File: config.mk
export PLATFORM = asap7
export DESIGN_NAME = song_sequencer
export DESIGN_NICKNAME = d
export VERILOG_FILES = /design/src/rtl/song_pkg.sv /design/src/rtl/song_sequencer_tone_gen.sv /design/src/rtl/song_sequencer.sv
export SDC_FILE = /design/constraint.sdc
export NUM_CORES = 1
export LEC_CHECK = 0
export BUFFER_PORTS_ARGS = -buffer_cell BUFx2_ASAP7_75t_R
export CAP_MARGIN = 5
export CELL_PAD_IN_SITES_DETAIL_PLACEMENT = 1
export CELL_PAD_IN_SITES_GLOBAL_PLACEMENT = 2
export CORE_MARGIN = 1
export CORE_UTILIZATION = 41
export CORNER = BC
export CTS_BUF_LIST = BUFx8_ASAP7_75t_R BUFx16f_ASAP7_75t_R
export DETAILED_ROUTE_END_ITERATION = 6
export PLACE_DENSITY = 0.89
export SYNTH_ARGS = -nofsm -noshare
export SYNTH_HDL_FRONTEND = slang
export SYNTH_SLANG_ARGS = --single-unit
export TNS_END_PERCENT = 1
File: constraint.sdc
# times in ps, capacitances in fF
create_clock -name clock -period 320 [get_ports clock]
set_input_delay 32 -clock clock [delete_from_list [all_inputs] [get_ports clock]]
set_output_delay 32 -clock clock [all_outputs]
set_load 3 [all_outputs]
File: src/rtl/song_pkg.sv
// ----------------------------------------------------------------------------
// song_pkg
// Shared definitions for the song sequencer:
//   - state_t        : sequencer FSM states
//   - note constants : half-period in clock cycles at 100 MHz (SP = rest)
//   - dur constants  : note length in duration units (1 unit = 1/8 s default)
//   - note_t         : one song-table entry (period, duration)
//   - cnt_width()    : counter width for a modulus, never below 1 bit
//   - demo_note()    : small reference tune usable by a song-table module
// ----------------------------------------------------------------------------
package song_pkg;

    typedef enum logic [1:0] {
        IDLE  = 2'd0,
        FETCH = 2'd1,
        LOAD  = 2'd2,
        PLAY  = 2'd3
    } state_t;

    localparam int NOTE_PERIOD_W = 20;
    localparam int NOTE_DUR_W    = 5;

    // Half-periods in clock cycles for a 100 MHz system clock.
    localparam logic [NOTE_PERIOD_W-1:0] C4 = 20'd191110;
    localparam logic [NOTE_PERIOD_W-1:0] D4 = 20'd170265;
    localparam logic [NOTE_PERIOD_W-1:0] E4 = 20'd151685;
    localparam logic [NOTE_PERIOD_W-1:0] F4 = 20'd143172;
    localparam logic [NOTE_PERIOD_W-1:0] G4 = 20'd127551;
    localparam logic [NOTE_PERIOD_W-1:0] C5 = 20'd95556;
    localparam logic [NOTE_PERIOD_W-1:0] SP = 20'd0;

    // Durations in units.
    localparam logic [NOTE_DUR_W-1:0] EIGHTH  = 5'd1;
    localparam logic [NOTE_DUR_W-1:0] QUARTER = 5'd2;
    localparam logic [NOTE_DUR_W-1:0] HALF    = 5'd4;
    localparam logic [NOTE_DUR_W-1:0] ONE     = 5'd8;
    localparam logic [NOTE_DUR_W-1:0] TWO     = 5'd16;

    typedef struct packed {
        logic [NOTE_PERIOD_W-1:0] period;
        logic [NOTE_DUR_W-1:0]    dur;
    } note_t;

    // Width of a counter that must hold 0 .. n-1; a modulus of 1 still
    // needs one bit so the counter declaration stays legal.
    function automatic int cnt_width(input int unsigned n);
        int w;
        if (n > 32'd1) begin
            w = $clog2(n);
        end else begin
            w = 1;
        end
        return w;
    endfunction

    // Short reference tune; any index past the tune returns the
    // end-of-song marker (dur = 0).
    function automatic note_t demo_note(input int unsigned idx);
        note_t n;
        case (idx)
            32'd0:   n = '{period: C4, dur: QUARTER};
            32'd1:   n = '{period: D4, dur: QUARTER};
            32'd2:   n = '{period: E4, dur: QUARTER};
            32'd3:   n = '{period: F4, dur: EIGHTH};
            32'd4:   n = '{period: SP, dur: EIGHTH};
            32'd5:   n = '{period: G4, dur: HALF};
            32'd6:   n = '{period: C5, dur: ONE};
            32'd7:   n = '{period: SP, dur: TWO};
            default: n = '{period: SP, dur: 5'd0};
        endcase
        return n;
    endfunction

endpackage

File: src/rtl/song_sequencer_tone_gen.sv
// ----------------------------------------------------------------------------
// tone_gen
// Square-wave generator driven by a half-period count.
// Ports:
//   clock, reset : system clock, asynchronous active-high reset
//   period       : half-period in clock cycles, 0 = rest (output held low)
//   enable       : advance the half-period counter this cycle
//   clear        : restart the tone phase (counter and output to 0)
//   audio_out    : registered square-wave output
// clear has priority over enable; with neither asserted everything holds,
// which is how pause freezes the waveform.
// ----------------------------------------------------------------------------
module tone_gen
    import song_pkg::*;
#(
    parameter int PERIOD_W = 20
) (
    input  logic                clock,
    input  logic                reset,
    input  logic [PERIOD_W-1:0] period,
    input  logic                enable,
    input  logic                clear,
    output logic                audio_out
);

    logic [PERIOD_W-1:0] half_cnt_r;
    logic                is_rest_s;
    logic                half_done_s;

    // Detect the last cycle of the current half-period; a rest never wraps.
    always_comb begin
        is_rest_s   = (period == {PERIOD_W{1'b0}});
        half_done_s = 1'b0;
        if (is_rest_s) begin
            half_done_s = 1'b0;
        end else begin
            half_done_s = (half_cnt_r == (period - {{(PERIOD_W-1){1'b0}}, 1'b1}));
        end
    end

    // Half-period counter and output toggle.
    always_ff @(posedge clock or posedge reset) begin
        if (reset) begin
            half_cnt_r <= {PERIOD_W{1'b0}};
            audio_out  <= 1'b0;
        end else if (clear) begin
            half_cnt_r <= {PERIOD_W{1'b0}};
            audio_out  <= 1'b0;
        end else if (enable) begin
            if (is_rest_s) begin
                half_cnt_r <= {PERIOD_W{1'b0}};
                audio_out  <= 1'b0;
            end else if (half_done_s) begin
                half_cnt_r <= {PERIOD_W{1'b0}};
                audio_out  <= ~audio_out;
            end else begin
                half_cnt_r <= half_cnt_r + {{(PERIOD_W-1){1'b0}}, 1'b1};
            end
        end
    end

endmodule

File: src/rtl/song_sequencer.sv
// ----------------------------------------------------------------------------
// song_sequencer
// Plays a song from an external (period, duration) table as a square wave.
// Ports:
//   clock, reset        : system clock, asynchronous active-high reset
//   start, stop         : 1-cycle control pulses (stop > start)
//   pause               : level, freezes playback while high in PLAY
//   loop_en             : level, sampled at song end to restart the song
//   rom_addr            : table index being fetched (registered)
//   rom_period, rom_dur : table data, valid one cycle after rom_addr
//   audio_out           : square-wave output
//   aud_sd              : amplifier enable, always 1
//   busy                : high whenever not IDLE
//   done                : 1-cycle pulse on song completion
//   note_idx            : index of the current note
// Each note takes FETCH + LOAD + dur*UNIT_CYCLES PLAY cycles. rom_addr is
// updated together with note_idx, so it is already stable during FETCH and
// a 1-cycle registered table presents its data in LOAD.
// ----------------------------------------------------------------------------
module song_sequencer
    import song_pkg::*;
#(
    parameter int CLK_HZ      = 100_000_000,
    parameter int UNIT_CYCLES = CLK_HZ / 8,
    parameter int SONG_LEN    = 48,
    parameter int ADDR_W      = 10,
    parameter int PERIOD_W    = 20,
    parameter int DUR_W       = 5
) (
    input  logic                clock,
    input  logic                reset,
    input  logic                start,
    input  logic                stop,
    input  logic                pause,
    input  logic                loop_en,
    output logic [ADDR_W-1:0]   rom_addr,
    input  logic [PERIOD_W-1:0] rom_period,
    input  logic [DUR_W-1:0]    rom_dur,
    output logic                audio_out,
    output logic                aud_sd,
    output logic                busy,
    output logic                done,
    output logic [ADDR_W-1:0]   note_idx
);

    localparam int                UNIT_W    = cnt_width(UNIT_CYCLES);
    localparam logic [UNIT_W-1:0] UNIT_LAST = UNIT_W'(UNIT_CYCLES - 1);
    localparam logic [ADDR_W-1:0] LAST_IDX  = ADDR_W'(SONG_LEN - 1);

    state_t              state_r;
    logic [PERIOD_W-1:0] period_r;
    logic [DUR_W-1:0]    dur_cnt_r;
    logic [UNIT_W-1:0]   unit_cnt_r;

    logic play_step_s;
    logic unit_last_s;
    logic note_last_s;
    logic end_path_s;
    logic tone_enable_s;
    logic tone_clear_s;

    assign aud_sd = 1'b1;

    // Per-cycle decisions. start/stop override everything, so a playing
    // step only happens in an unpaused PLAY cycle without a control pulse.
    always_comb begin
        play_step_s = (state_r == PLAY) && !pause && !stop && !start;
        unit_last_s = (unit_cnt_r == UNIT_LAST);
        note_last_s = play_step_s && unit_last_s &&
                      (dur_cnt_r == {{(DUR_W-1){1'b0}}, 1'b1});
        end_path_s  = 1'b0;
        if (stop || start) begin
            end_path_s = 1'b0;
        end else if ((state_r == LOAD) && (rom_dur == {DUR_W{1'b0}})) begin
            end_path_s = 1'b1;
        end else begin
            end_path_s = note_last_s && (note_idx == LAST_IDX);
        end
        // The tone only runs while the next cycle is still PLAY; leaving
        // PLAY (or sitting in any other state) restarts the phase at 0.
        tone_enable_s = play_step_s && !note_last_s;
        tone_clear_s  = (state_r != PLAY) || stop || start || note_last_s;
    end

    // Sequencer FSM with its counters and registered outputs.
    always_ff @(posedge clock or posedge reset) begin
        if (reset) begin
            state_r    <= IDLE;
            period_r   <= {PERIOD_W{1'b0}};
            dur_cnt_r  <= {DUR_W{1'b0}};
            unit_cnt_r <= {UNIT_W{1'b0}};
            note_idx   <= {ADDR_W{1'b0}};
            rom_addr   <= {ADDR_W{1'b0}};
            busy       <= 1'b0;
            done       <= 1'b0;
        end else begin
            done <= 1'b0;
            if (stop) begin
                state_r <= IDLE;
                busy    <= 1'b0;
            end else if (start) begin
                state_r  <= FETCH;
                busy     <= 1'b1;
                note_idx <= {ADDR_W{1'b0}};
                rom_addr <= {ADDR_W{1'b0}};
            end else if (end_path_s) begin
                done     <= 1'b1;
                note_idx <= {ADDR_W{1'b0}};
                rom_addr <= {ADDR_W{1'b0}};
                if (loop_en) begin
                    state_r <= FETCH;
                    busy    <= 1'b1;
                end else begin
                    state_r <= IDLE;
                    busy    <= 1'b0;
                end
            end else begin
                case (state_r)
                    IDLE: begin
                        busy <= 1'b0;
                    end
                    FETCH: begin
                        rom_addr <= note_idx;
                        state_r  <= LOAD;
                    end
                    LOAD: begin
                        period_r   <= rom_period;
                        dur_cnt_r  <= rom_dur;
                        unit_cnt_r <= {UNIT_W{1'b0}};
                        state_r    <= PLAY;
                    end
                    PLAY: begin
                        if (play_step_s) begin
                            if (unit_last_s) begin
                                unit_cnt_r <= {UNIT_W{1'b0}};
                                dur_cnt_r  <= dur_cnt_r - {{(DUR_W-1){1'b0}}, 1'b1};
                            end else begin
                                unit_cnt_r <= unit_cnt_r + {{(UNIT_W-1){1'b0}}, 1'b1};
                            end
                            if (note_last_s) begin
                                note_idx <= note_idx + {{(ADDR_W-1){1'b0}}, 1'b1};
                                rom_addr <= note_idx + {{(ADDR_W-1){1'b0}}, 1'b1};
                                state_r  <= FETCH;
                            end
                        end
                    end
                    default: begin
                        state_r <= IDLE;
                        busy    <= 1'b0;
                    end
                endcase
            end
        end
    end

    tone_gen #(
        .PERIOD_W (PERIOD_W)
    ) u_tone_gen (
        .clock     (clock),
        .reset     (reset),
        .period    (period_r),
        .enable    (tone_enable_s),
        .clear     (tone_clear_s),
        .audio_out (audio_out)
    );

endmodule

After elaboration in Yosys (flattened, before gate mapping)
Index checks and enable logic that the tools add are counted.
- register bits after elaboration: 94
- latch bits: 0
- RAM bits: 0
- ROM bits: 0
- output and inout bits: 24
- memories: 0
- $add $sub $neg: 5
- multiply operators: 0
- div/mod/pow operators: 0
- $lt $le $gt $ge: 0
- equality and inequality tests: 14
- shift-type cells: 0
- muxes and demuxes: 40
- bitwise gates (word level): 4
- reductions and logical operators: 35
- operators by type and width (kind ; count):
    $mux W20 ; 4
    $mux W10 ; 7
    $mux W24 ; 2
    $pmux W24 S2 ; 1
    $add A24 B1 Y24 const B ; 1
    $eq A24 B24 Y1 const B ; 1
    $add A20 B1 Y20 const B ; 1
    $eq A20 B20 Y1 ; 1
    $logic_not A20 Y1 ; 1
    $pmux W10 S2 ; 1
    $sub A20 B1 Y20 const B ; 1
    $mux W1 ; 16
    $reduce_and A4 Y1 ; 3
    $reduce_bool A3 Y1 ; 4
    $add A10 B1 Y10 const B ; 1
    $eq A10 B6 Y1 const B ; 1
    $mux W2 ; 5
    $mux W5 ; 2
    $ne A5 B5 Y1 const B ; 2
    $pmux W5 S2 ; 1
    $logic_and A1 B1 Y1 ; 8
    $ne A4 B4 Y1 const B ; 2
    $reduce_bool A4 Y1 ; 2
    $ne A2 B2 Y1 const B ; 3
    16 further kinds ; 27

Depth between registers and ports, before layout
Gate-level depths: netlist (run 1).
- depth in word-level cells: 12
- depth in mapped cells: 10
- mapped depth without buffers: 7

Modules after synthesis
Synthesis (run 1) repeated with hierarchy kept, for this count alone.
- cell total of the unflattened synthesis: 642
- area total of the unflattened synthesis: 89.317 sq um
- by module, submodules not included (module ; instances ; cells each ; area an instance (sq um) ; seq. area each (sq um)):
    song_sequencer ; 1 ; 428 ; 60.259 ; 27.673
    tone_gen ; 1 ; 214 ; 29.058 ; 7.961

Least setup slack after synthesis (run 1)
OpenSTA, ideal clock, no wires.
- path kind: register to register
- start: register unit_cnt_r[2]
- end: register period_r[1]
- library setup time: 14.7 ps
- arrival: 262.6 ps
- path slack: 42.8 ps
- stages on the path, launching flop included: 9
- cell sequence: DFFASRHQNx1 OR5x1 OR5x1 OR4x2 OAI21x1 OR5x1 BUFx6f BUFx3 OA21x2
- word-level cells in the longest chain between the ends: 8
- ends and longest elaborated chain (what ; line ; source):
    start, declared ; song_sequencer.sv:53 ; logic [UNIT_W-1:0] unit_cnt_r;
    start signal, assigned ; song_sequencer.sv:91 ; unit_cnt_r <= {UNIT_W{1'b0}};
    start signal, assigned ; song_sequencer.sv:129 ; unit_cnt_r <= {UNIT_W{1'b0}};
    start signal, assigned ; song_sequencer.sv:135 ; unit_cnt_r <= {UNIT_W{1'b0}};
    $eq A24 B24 Y1 ; song_sequencer.sv:68 ; unit_last_s = (unit_cnt_r == UNIT_LAST);
    $logic_and A1 B1 Y1 (2 in series) ; song_sequencer.sv:69 ; note_last_s = play_step_s && unit_last_s &&
    $logic_and A1 B1 Y1 ; song_sequencer.sv:77 ; end_path_s = note_last_s && (note_idx == LAST_IDX);
    $mux W1 ; song_sequencer.sv:74 ; end else if ((state_r == LOAD) && (rom_dur == {DUR_W{1'b0}})) begin
    $mux W1 ; song_sequencer.sv:72 ; if (stop || start) begin
    $not A1 Y1 (no line) ; n/a ;
    $reduce_and A4 Y1 (no line) ; n/a ;
    end signal, assigned ; song_sequencer.sv:89 ; period_r <= {PERIOD_W{1'b0}};
    end signal, assigned ; song_sequencer.sv:127 ; period_r <= rom_period;
    end, declared ; song_sequencer.sv:51 ; logic [PERIOD_W-1:0] period_r;
No other way between the ends.
A chain may end at the register's enable or synchronous reset.

Final worst setup path (run 1)
- start: register period_r[4]
- end: register u_tone_gen.half_cnt_r[1]
- word-level cells in the longest chain between the ends: 7
- elaborated cells between the ends (all ways): 8
- classes of those cells: add/sub (1); eq/ne (1); mux (5); reduce/logical (1)
- ends and longest elaborated chain (what ; line ; source):
    $sub A20 B1 Y20 ; song_sequencer_tone_gen.sv:37 ; half_done_s = (half_cnt_r == (period - {{(PERIOD_W-1){1'b0}}, 1'b1}));
    $eq A20 B20 Y1 ; song_sequencer_tone_gen.sv:37 ;
    $mux W1 ; song_sequencer_tone_gen.sv:34 ; if (is_rest_s) begin
    $mux W20 ; song_sequencer_tone_gen.sv:53 ; end else if (half_done_s) begin
    $mux W20 (*) ; song_sequencer_tone_gen.sv:50 ; if (is_rest_s) begin
    $mux W20 (*) ; song_sequencer_tone_gen.sv:49 ; end else if (enable) begin
    $mux W20 (*) ; song_sequencer_tone_gen.sv:46 ; end else if (clear) begin
    end signal, assigned ; song_sequencer_tone_gen.sv:47 ; half_cnt_r <= {PERIOD_W{1'b0}};
    end signal, assigned ; song_sequencer_tone_gen.sv:51 ; half_cnt_r <= {PERIOD_W{1'b0}};
    end signal, assigned ; song_sequencer_tone_gen.sv:54 ; half_cnt_r <= {PERIOD_W{1'b0}};
    end, declared ; song_sequencer_tone_gen.sv:26 ; logic [PERIOD_W-1:0] half_cnt_r;
Every way passes the cells marked *; elsewhere a longest branch is shown, timed or not. The select of a mux whose other input is x is not followed.

==> results.md, run 1 <==
* CP delay by family, top: simple AND/OR/NAND/NOR gates
* Power Total at 1090 uW
* Worst EP required at about 360 ps
* Area share of the largest cell type after synthesis at 0.421
* Synth area leaders: DFFASRHQNx1, OA21x2, XNOR2x2, OAI21x1, NAND2x1
* Worst-Margin Slew at approximately 150 ps
* Top Layer Used: M5
* Hold slack at 3.60 ps
* RSZ-0062 raised after global routing: false
* Pwr dens at roughly 11,000 nW/um^2
* Count of hold-fix buffers inserted at cts at 0
* CP arrival at around 330 ps
* Synth-to-Final Area Change at 15.2%
* Post-synthesis simple-gate area fraction at 0.243
* WL/cell at 2.08 um
* Clk root buf: BUFx8
* DRC Markers at 0
* Later-pin clock latency in the skew report at ~42 ps
* Fin crit period at between 200 and 300 ps
* DR WL M3 at 867 um
* Asr flop ratio synth at 1.00
* FF+latch area at ~36 um^2
* CTS max path bufs at 2
* Estimated wirelength of the detail-placed design at 1340 um
* Std-Cell Rows at 52
* DR pass1 iterations at 4
* CP max stage delay at 51 ps
* CP max stage cell: DFFASRHQNx1
* Register area share after synthesis at 0.421
* GRT Overall Usage at 0.0811
* Largest net degree at the start of global routing at 49
* Final setup fails at 0
* Io pins at 55
* XOR/XNOR Fraction of Synth Area at 0.0836
* # port buffers at 53
* Nets at 770
* CP bufs+invs at 0
* CTS Sinks at 94
* Die footprint at ~270 um^2
* Fmax at 3360 MHz
* Mapped cell area at between 80 and 90 um^2
* Crit Reg-Reg Startpoint: period_r[4]$_DFFE_PP0P_
* Via Count at ~6k
* Wire length after detailed routing at around 1800 um
* Hold Path Origin: rom_period[7]
* Critical Path, Cell by Cell: AND4x1 > AND4x1 > XNOR2x2 > AO221x1 > OR5x1 > OA21x2 > OA211x2
* CTS tree: done
* WS Path Type: reg -> reg
* Final Util at 0.485
* Crit-path most repeated cell: AND4x1
* Layout fillers at between 1k and 1.5k
* Final count of hold timing violations at 0
* Worst R2R Setup Slack at 22 ps
* Number of max-cap violations at 0
* Synth cell types at 37
* Chip height at between 15 and 20 um
* Vias/cell at slightly above 7
* Final TNS setup at 0 ps
* CTS buffer count at 9
* Syn. warnings at 1
* Lkg Pwr at ~0.05 uW
* Grt ovf at 0
* Initial Utilization at 0.421
* Ys flop type: DFFASRHQNx1
* R2R depth at 7
* Largest family of logic cells by synthesized area: simple AND/OR/NAND/NOR gates
* Fin. max-slew vios at 0
* Complex-gate fraction of the synthesized area at 0.197
* Max-slew headroom at 0.544
* Final worst-path setup slack at roughly 22 ps
* Hold WC Path Type: in -> reg
* Worst Hold Depth at 2
* Setup repair bufs after CTS at 0
* Avg Cell Area, Syn at ~0.14 um^2
* First-pass GRT wire length at 2830 um
* Worst r2r dst: u_tone_gen.half_cnt_r[1]$_DFFE_PP0P_
* Vias in the first global route at between 5k and 6k
* Clk slew on worst S/H paths at between 10 and 15 ps
* Post_cts resized at 0
* Diode count at 0
* Count leader, synth: DFFASRHQNx1
* Multi-input gate area at approximately 44 um^2
* Worst setup SP type: register
* Clk_skew at about 3.0 ps
* Placer Congestion at ~0.54
* Final period utilization at 0.931
* DRT M2 WL at 764 um
* Pre-CTS WS at 25.3 ps
* Core area at 201 um^2
* DRT iter0 DRCs at between 100 and 150
* Layout cell share with drive strength beyond 1 at 0.301
* CP max FO at 20
* Adder-cell share of the synthesized area at 0
* M4 WL post-DR at a little over 90 um
* VDD IR max at 3190 uV
* Setup crit end kind: register
* Number of antenna-violating nets in the routed design at 0
* Die Width at 16.4 um
* Synth Register Bits at 94
* H-tree levels at 3
* Leading area contributor after synthesis: DFFASRHQNx1
* Hold Crit Endpoint: period_r[7]$_DFFE_PP0P_
* Synth cell count leaders: DFFASRHQNx1, INVx1, OA21x2
* Outcome: completed
* Post-Synthesis Cells at 588
power by group:
| part | internal (uW) | leakage, uW | switching (uW) | total (uW) |
|---|---|---|---|---|
| Clock | 161 | 0.00184 | 155 | 316 |
| Sequential | 403 | 0.0104 | 77.4 | 480 |
| Combinational | 164 | 0.0383 | 128 | 292 |
through the flow:
step                cell area (um^2)  cells
finish                          97.5    848
global placement                95.2    832
detailed placement              95.2    832
CTS                             97.5    848
floorplan                       88.7    682
global route                    97.5    848
per-layer routing:
metal,GRT usage,up-vias
M1,-,2286
M2,0.201,3500
M3,0.160,247
M4,0.0146,33
M5,0.0216,0
M6,0,0
M7,0,-
area by class of cell:
class                   instances  area share
multi-input cells             410       0.455
tie cells                      95      0.0426
repair buffers                 71      0.0570
clock buffers                  11      0.0197
inverters                      58      0.0263
flip-flops and latches         94       0.366
well taps                     104      0.0311
clock inverters                 5     0.00299
cell families after synthesis:
kind of cell | count (synthesis)
buffers and inverters | 83
XOR/XNOR | 44
flip-flops | 94
AND/OR/NAND/NOR | 215
AO/OA/AOI/OAI | 151
other | 1
flip-flops by register name (all words and copies together), names as in the netlist:
signal / flops
unit_cnt_r: 24
note_idx: 10
state_r: 2
rom_addr: 10
done: 1
dur_cnt_r: 5
u_tone_gen.half_cnt_r: 20
u_tone_gen.audio_out: 1
period_r: 20
busy: 1
how the worst max path moves through the flow:
stage,startpoint,end,slack (ps),cells after the start
2_1_floorplan,unit_cnt_r[2]$_DFFE_PP0P_,period_r[1]$_DFFE_PP0P_,43,8
3_3_place_gp,unit_cnt_r[1]$_DFFE_PP0P_,dur_cnt_r[1]$_DFFE_PP0P_,30,7
3_5_place_dp,unit_cnt_r[1]$_DFFE_PP0P_,dur_cnt_r[1]$_DFFE_PP0P_,25,7
4_1_cts,unit_cnt_r[1]$_DFFE_PP0P_,dur_cnt_r[1]$_DFFE_PP0P_,24,7
5_1_grt,unit_cnt_r[1]$_DFFE_PP0P_,dur_cnt_r[1]$_DFFE_PP0P_,13,7
6_report,period_r[4]$_DFFE_PP0P_,u_tone_gen.half_cnt_r[1]$_DFFE_PP0P_,22,7
cells in the final DEF, fill, tap and decap left out, types with 17 or more instances in the layout:
cell | Yosys | layout
TIEHIx1 | 1 | 95
DFFASRHQNx1 | 94 | 94
INVx1 | 57 | 57
BUFx2 | 15 | 53
OA21x2 | 40 | 40
NAND2x1 | 39 | 39
OR3x1 | 35 | 35
AO21x1 | 34 | 34
AND3x1 | 33 | 33
OAI21x1 | 30 | 30
XNOR2x2 | 24 | 24
XOR2x2 | 19 | 19
AND4x1 | 17 | 17
OA211x2 | 17 | 17
Note: power is estimated with default switching activity, not from simulation.
==> run 2: changes to the inputs <==
Settings changed: CORE_UTILIZATION 41 to 42, CTS_BUF_LIST BUFx8_ASAP7_75t_R BUFx16f_ASAP7_75t_R to BUFx2_ASAP7_75t_R BUFx4_ASAP7_75t_R BUFx8_ASAP7_75t_R, PLACE_DENSITY 0.89 to 0.91.
==> results.md, run 2 (same netlist as run 1, synthesis figures left out) <==
* DR pass1 iterations at 2 (-2)
* Fin crit period at 300 ps (+2.32 ps)
* Max-slew headroom at 0.604 (+0.0601)
* Commonest non-fill, non-tap cells in the layout: TIEHIx1, DFFASRHQNx1, BUFx2, INVx1, OA21x2
* Layout cell share with drive strength beyond 1 at 0.322 (+0.0214)
* CP max stage delay at 54 ps (+2 ps)
* M4 WL post-DR at 100 um (+9.9%)
* Core area at 199 um^2 (-1.1%)
* CP max FO at 20 (unchanged)
* Fmax at 3330 MHz (-0.77%)
* CP max stage cell: DFFASRHQNx1
* CTS buffer count at 9 (unchanged)
* Worst setup SP type: register
* Max FFs per register at 24 (unchanged)
* CTS Sinks at 94 (unchanged)
* Final count of hold timing violations at 0 (unchanged)
* Hold WC Path Type: in -> reg
* Die footprint at 262 um^2 (-2.1%)
* Layout fillers at 1,348 (+2.0%)
* CTS tree: done
* Wire length after detailed routing at 1800 um (+1.8%)
* Clk_skew at 4.04 ps (+0.999 ps)
* Setup crit end kind: register
* # port buffers at 53 (unchanged)
* Outcome: completed
* First-pass GRT wire length at 2930 um (+3.6%)
* Io pins at 55 (unchanged)
* RSZ-0062 raised after global routing: false
* Clk root buf: BUFx4
* Clk slew on worst S/H paths at 22 ps (+8 ps)
* Largest net degree at the start of global routing at 65 (+33%)
* VDD IR max at 3170 uV (-0.59%)
* CTS max path bufs at 2 (unchanged)
* Commonest non-fill, non-tap cell in the layout: TIEHIx1
* Count of hold-fix buffers inserted at cts at 21 (+21)
* DRT M2 WL at 743 um (-2.7%)
* Lkg Pwr at 0.0509 uW (+0.69%)
* Vias/cell at 7.11 (-0.62%)
* Top Usage Layer GRT: M2
* Placer Congestion at 0.551 (+1.1%)
* CP arrival at 346 ps (+11 ps)
* Final setup fails at 0 (unchanged)
* Final Util at 0.495 (+0.0100)
* Pwr dens at 10,400 nW/um^2 (-7.2%)
* Final TNS setup at 0 ps (unchanged)
* Std-Cell Rows at 52 (unchanged)
* WS Path Type: reg -> reg
* WL/cell at 2.06 um (-0.76%)
* Grt ovf at 0 (unchanged)
* Initial Utilization at 0.426 (+0.00482)
* DR WL M3 at 914 um (+5.4%)
* DRC Markers at 0 (unchanged)
* Worst EP required at 366 ps (+9 ps)
* DRT iter0 DRCs at 147 (+5.8%)
* M4 usage at 0.0166 (+0.00197)
* Regs by FF count: unit_cnt_r: 24 flops, period_r: 20 flops, u_tone_gen.half_cnt_r: 20 flops
* Crit-path most repeated cell: AND4x1
* Number of max-cap violations at 0 (unchanged)
* Final period utilization at 0.938 (+0.00725)
* Fin. max-slew vios at 0 (unchanged)
* Nets at 792 (+2.9%)
* Worst R2R Setup Slack at 20 ps (-2 ps)
* Synth-to-Final Area Change at 16.2%
* Number of antenna-violating nets in the routed design at 0 (unchanged)
* GRT M3 Usage at 0.173 (+0.0132)
* Largest Register: unit_cnt_r
* Critical Path, Cell by Cell: AND4x1 > AND4x1 > XNOR2x2 > AO221x1 > OR5x1 > OA21x2 > OA211x2
* Vias in the first global route at 5,953 (+4.6%)
* Die Width at 16.2 um (-1.1%)
* M2 usage at 0.204 (+0.00289)
* GRT Overall Usage at 0.0848 (+0.00366)
* Chip height at 16.2 um (-1.1%)
* H-tree levels at 3 (unchanged)
* Post_cts resized at 0 (unchanged)
* Via Count at 6,185 (+2.0%)
* Estimated wirelength of the detail-placed design at 1350 um (+0.75%)
* Worst-Margin Slew at 127 ps (-19.2 ps)
* Diode count at 0 (unchanged)
* Setup repair bufs after CTS at 0 (unchanged)
* Later-pin clock latency in the skew report at 50 ps (+9 ps)
run 2: metrics by stage:
| step | total power [uW] | setup slack, ps | instance area, um^2 | hold slack, ps | cells |
|---|---|---|---|---|---|
| floorplan | 727 | 42.8 | 88.7 | 34.2 | 682 |
| global route | 1060 | 14.7 | 98.3 | 3.03 | 870 |
| global placement | 773 | 32.1 | 95.2 | 38.5 | 832 |
| CTS | 1030 | 23.0 | 98.3 | 0.609 | 869 |
| detailed placement | 780 | 25.9 | 95.2 | 39.0 | 832 |
| finish | 1020 | 19.7 | 98.3 | 5.65 | 870 |
run 2: final cells by class:
cell class | instances | area [um^2] | area share
Inverter | 58 | 2.57 | 0.0261
Clock inverter | 7 | 0.583 | 0.00593
Tap cell | 104 | 3.03 | 0.0308
Multi-Input combinational cell | 410 | 44.3 | 0.450
Tie cell | 95 | 4.16 | 0.0423
Clock buffer | 9 | 0.919 | 0.00934
Timing Repair Buffer | 93 | 7.16 | 0.0728
Sequential cell | 94 | 35.6 | 0.362
run 2: metal layers:
metal,up-vias,share of wire
M7,-,0
M6,0,0
M5,0,0.021
M4,39,0.056
M3,260,0.51
M2,3556,0.41
M1,2330,-
run 2: worst paths after layout:
kind                                                    endpoint                    start  cells after the start
setup / recovery            u_tone_gen.half_cnt_r[9]$_DFFE_PP0P_  period_r[4]$_DFFE_PP0P_                      7
hold / removal                           period_r[0]$_DFFE_PP0P_            rom_period[0]                      3
setup reg to reg            u_tone_gen.half_cnt_r[9]$_DFFE_PP0P_  period_r[4]$_DFFE_PP0P_                      7
hold reg to reg                          rom_addr[3]$_DFFE_PP0P_  rom_addr[3]$_DFFE_PP0P_                      1
max in group asynchronous             unit_cnt_r[14]$_DFFE_PP0P_                    reset                      4
min in group asynchronous  u_tone_gen.half_cnt_r[15]$_DFFE_PP0P_                    reset                      3
run 2: report_power, final:
group / leakage, uW / total (uW) / switching (uW) / internal (uW)
clock network: 0.00111 / 243 / 162 / 81.1
registers: 0.0104 / 478 / 77.9 / 401
logic: 0.0394 / 297 / 130 / 168
run 2: critical path, delay by kind of cell (launching register included):
family           cells  cell delay (ps)
AND/OR/NAND/NOR      3              118
AO/OA/AOI/OAI        3               91
flip-flops           1               54
XOR/XNOR             1               27
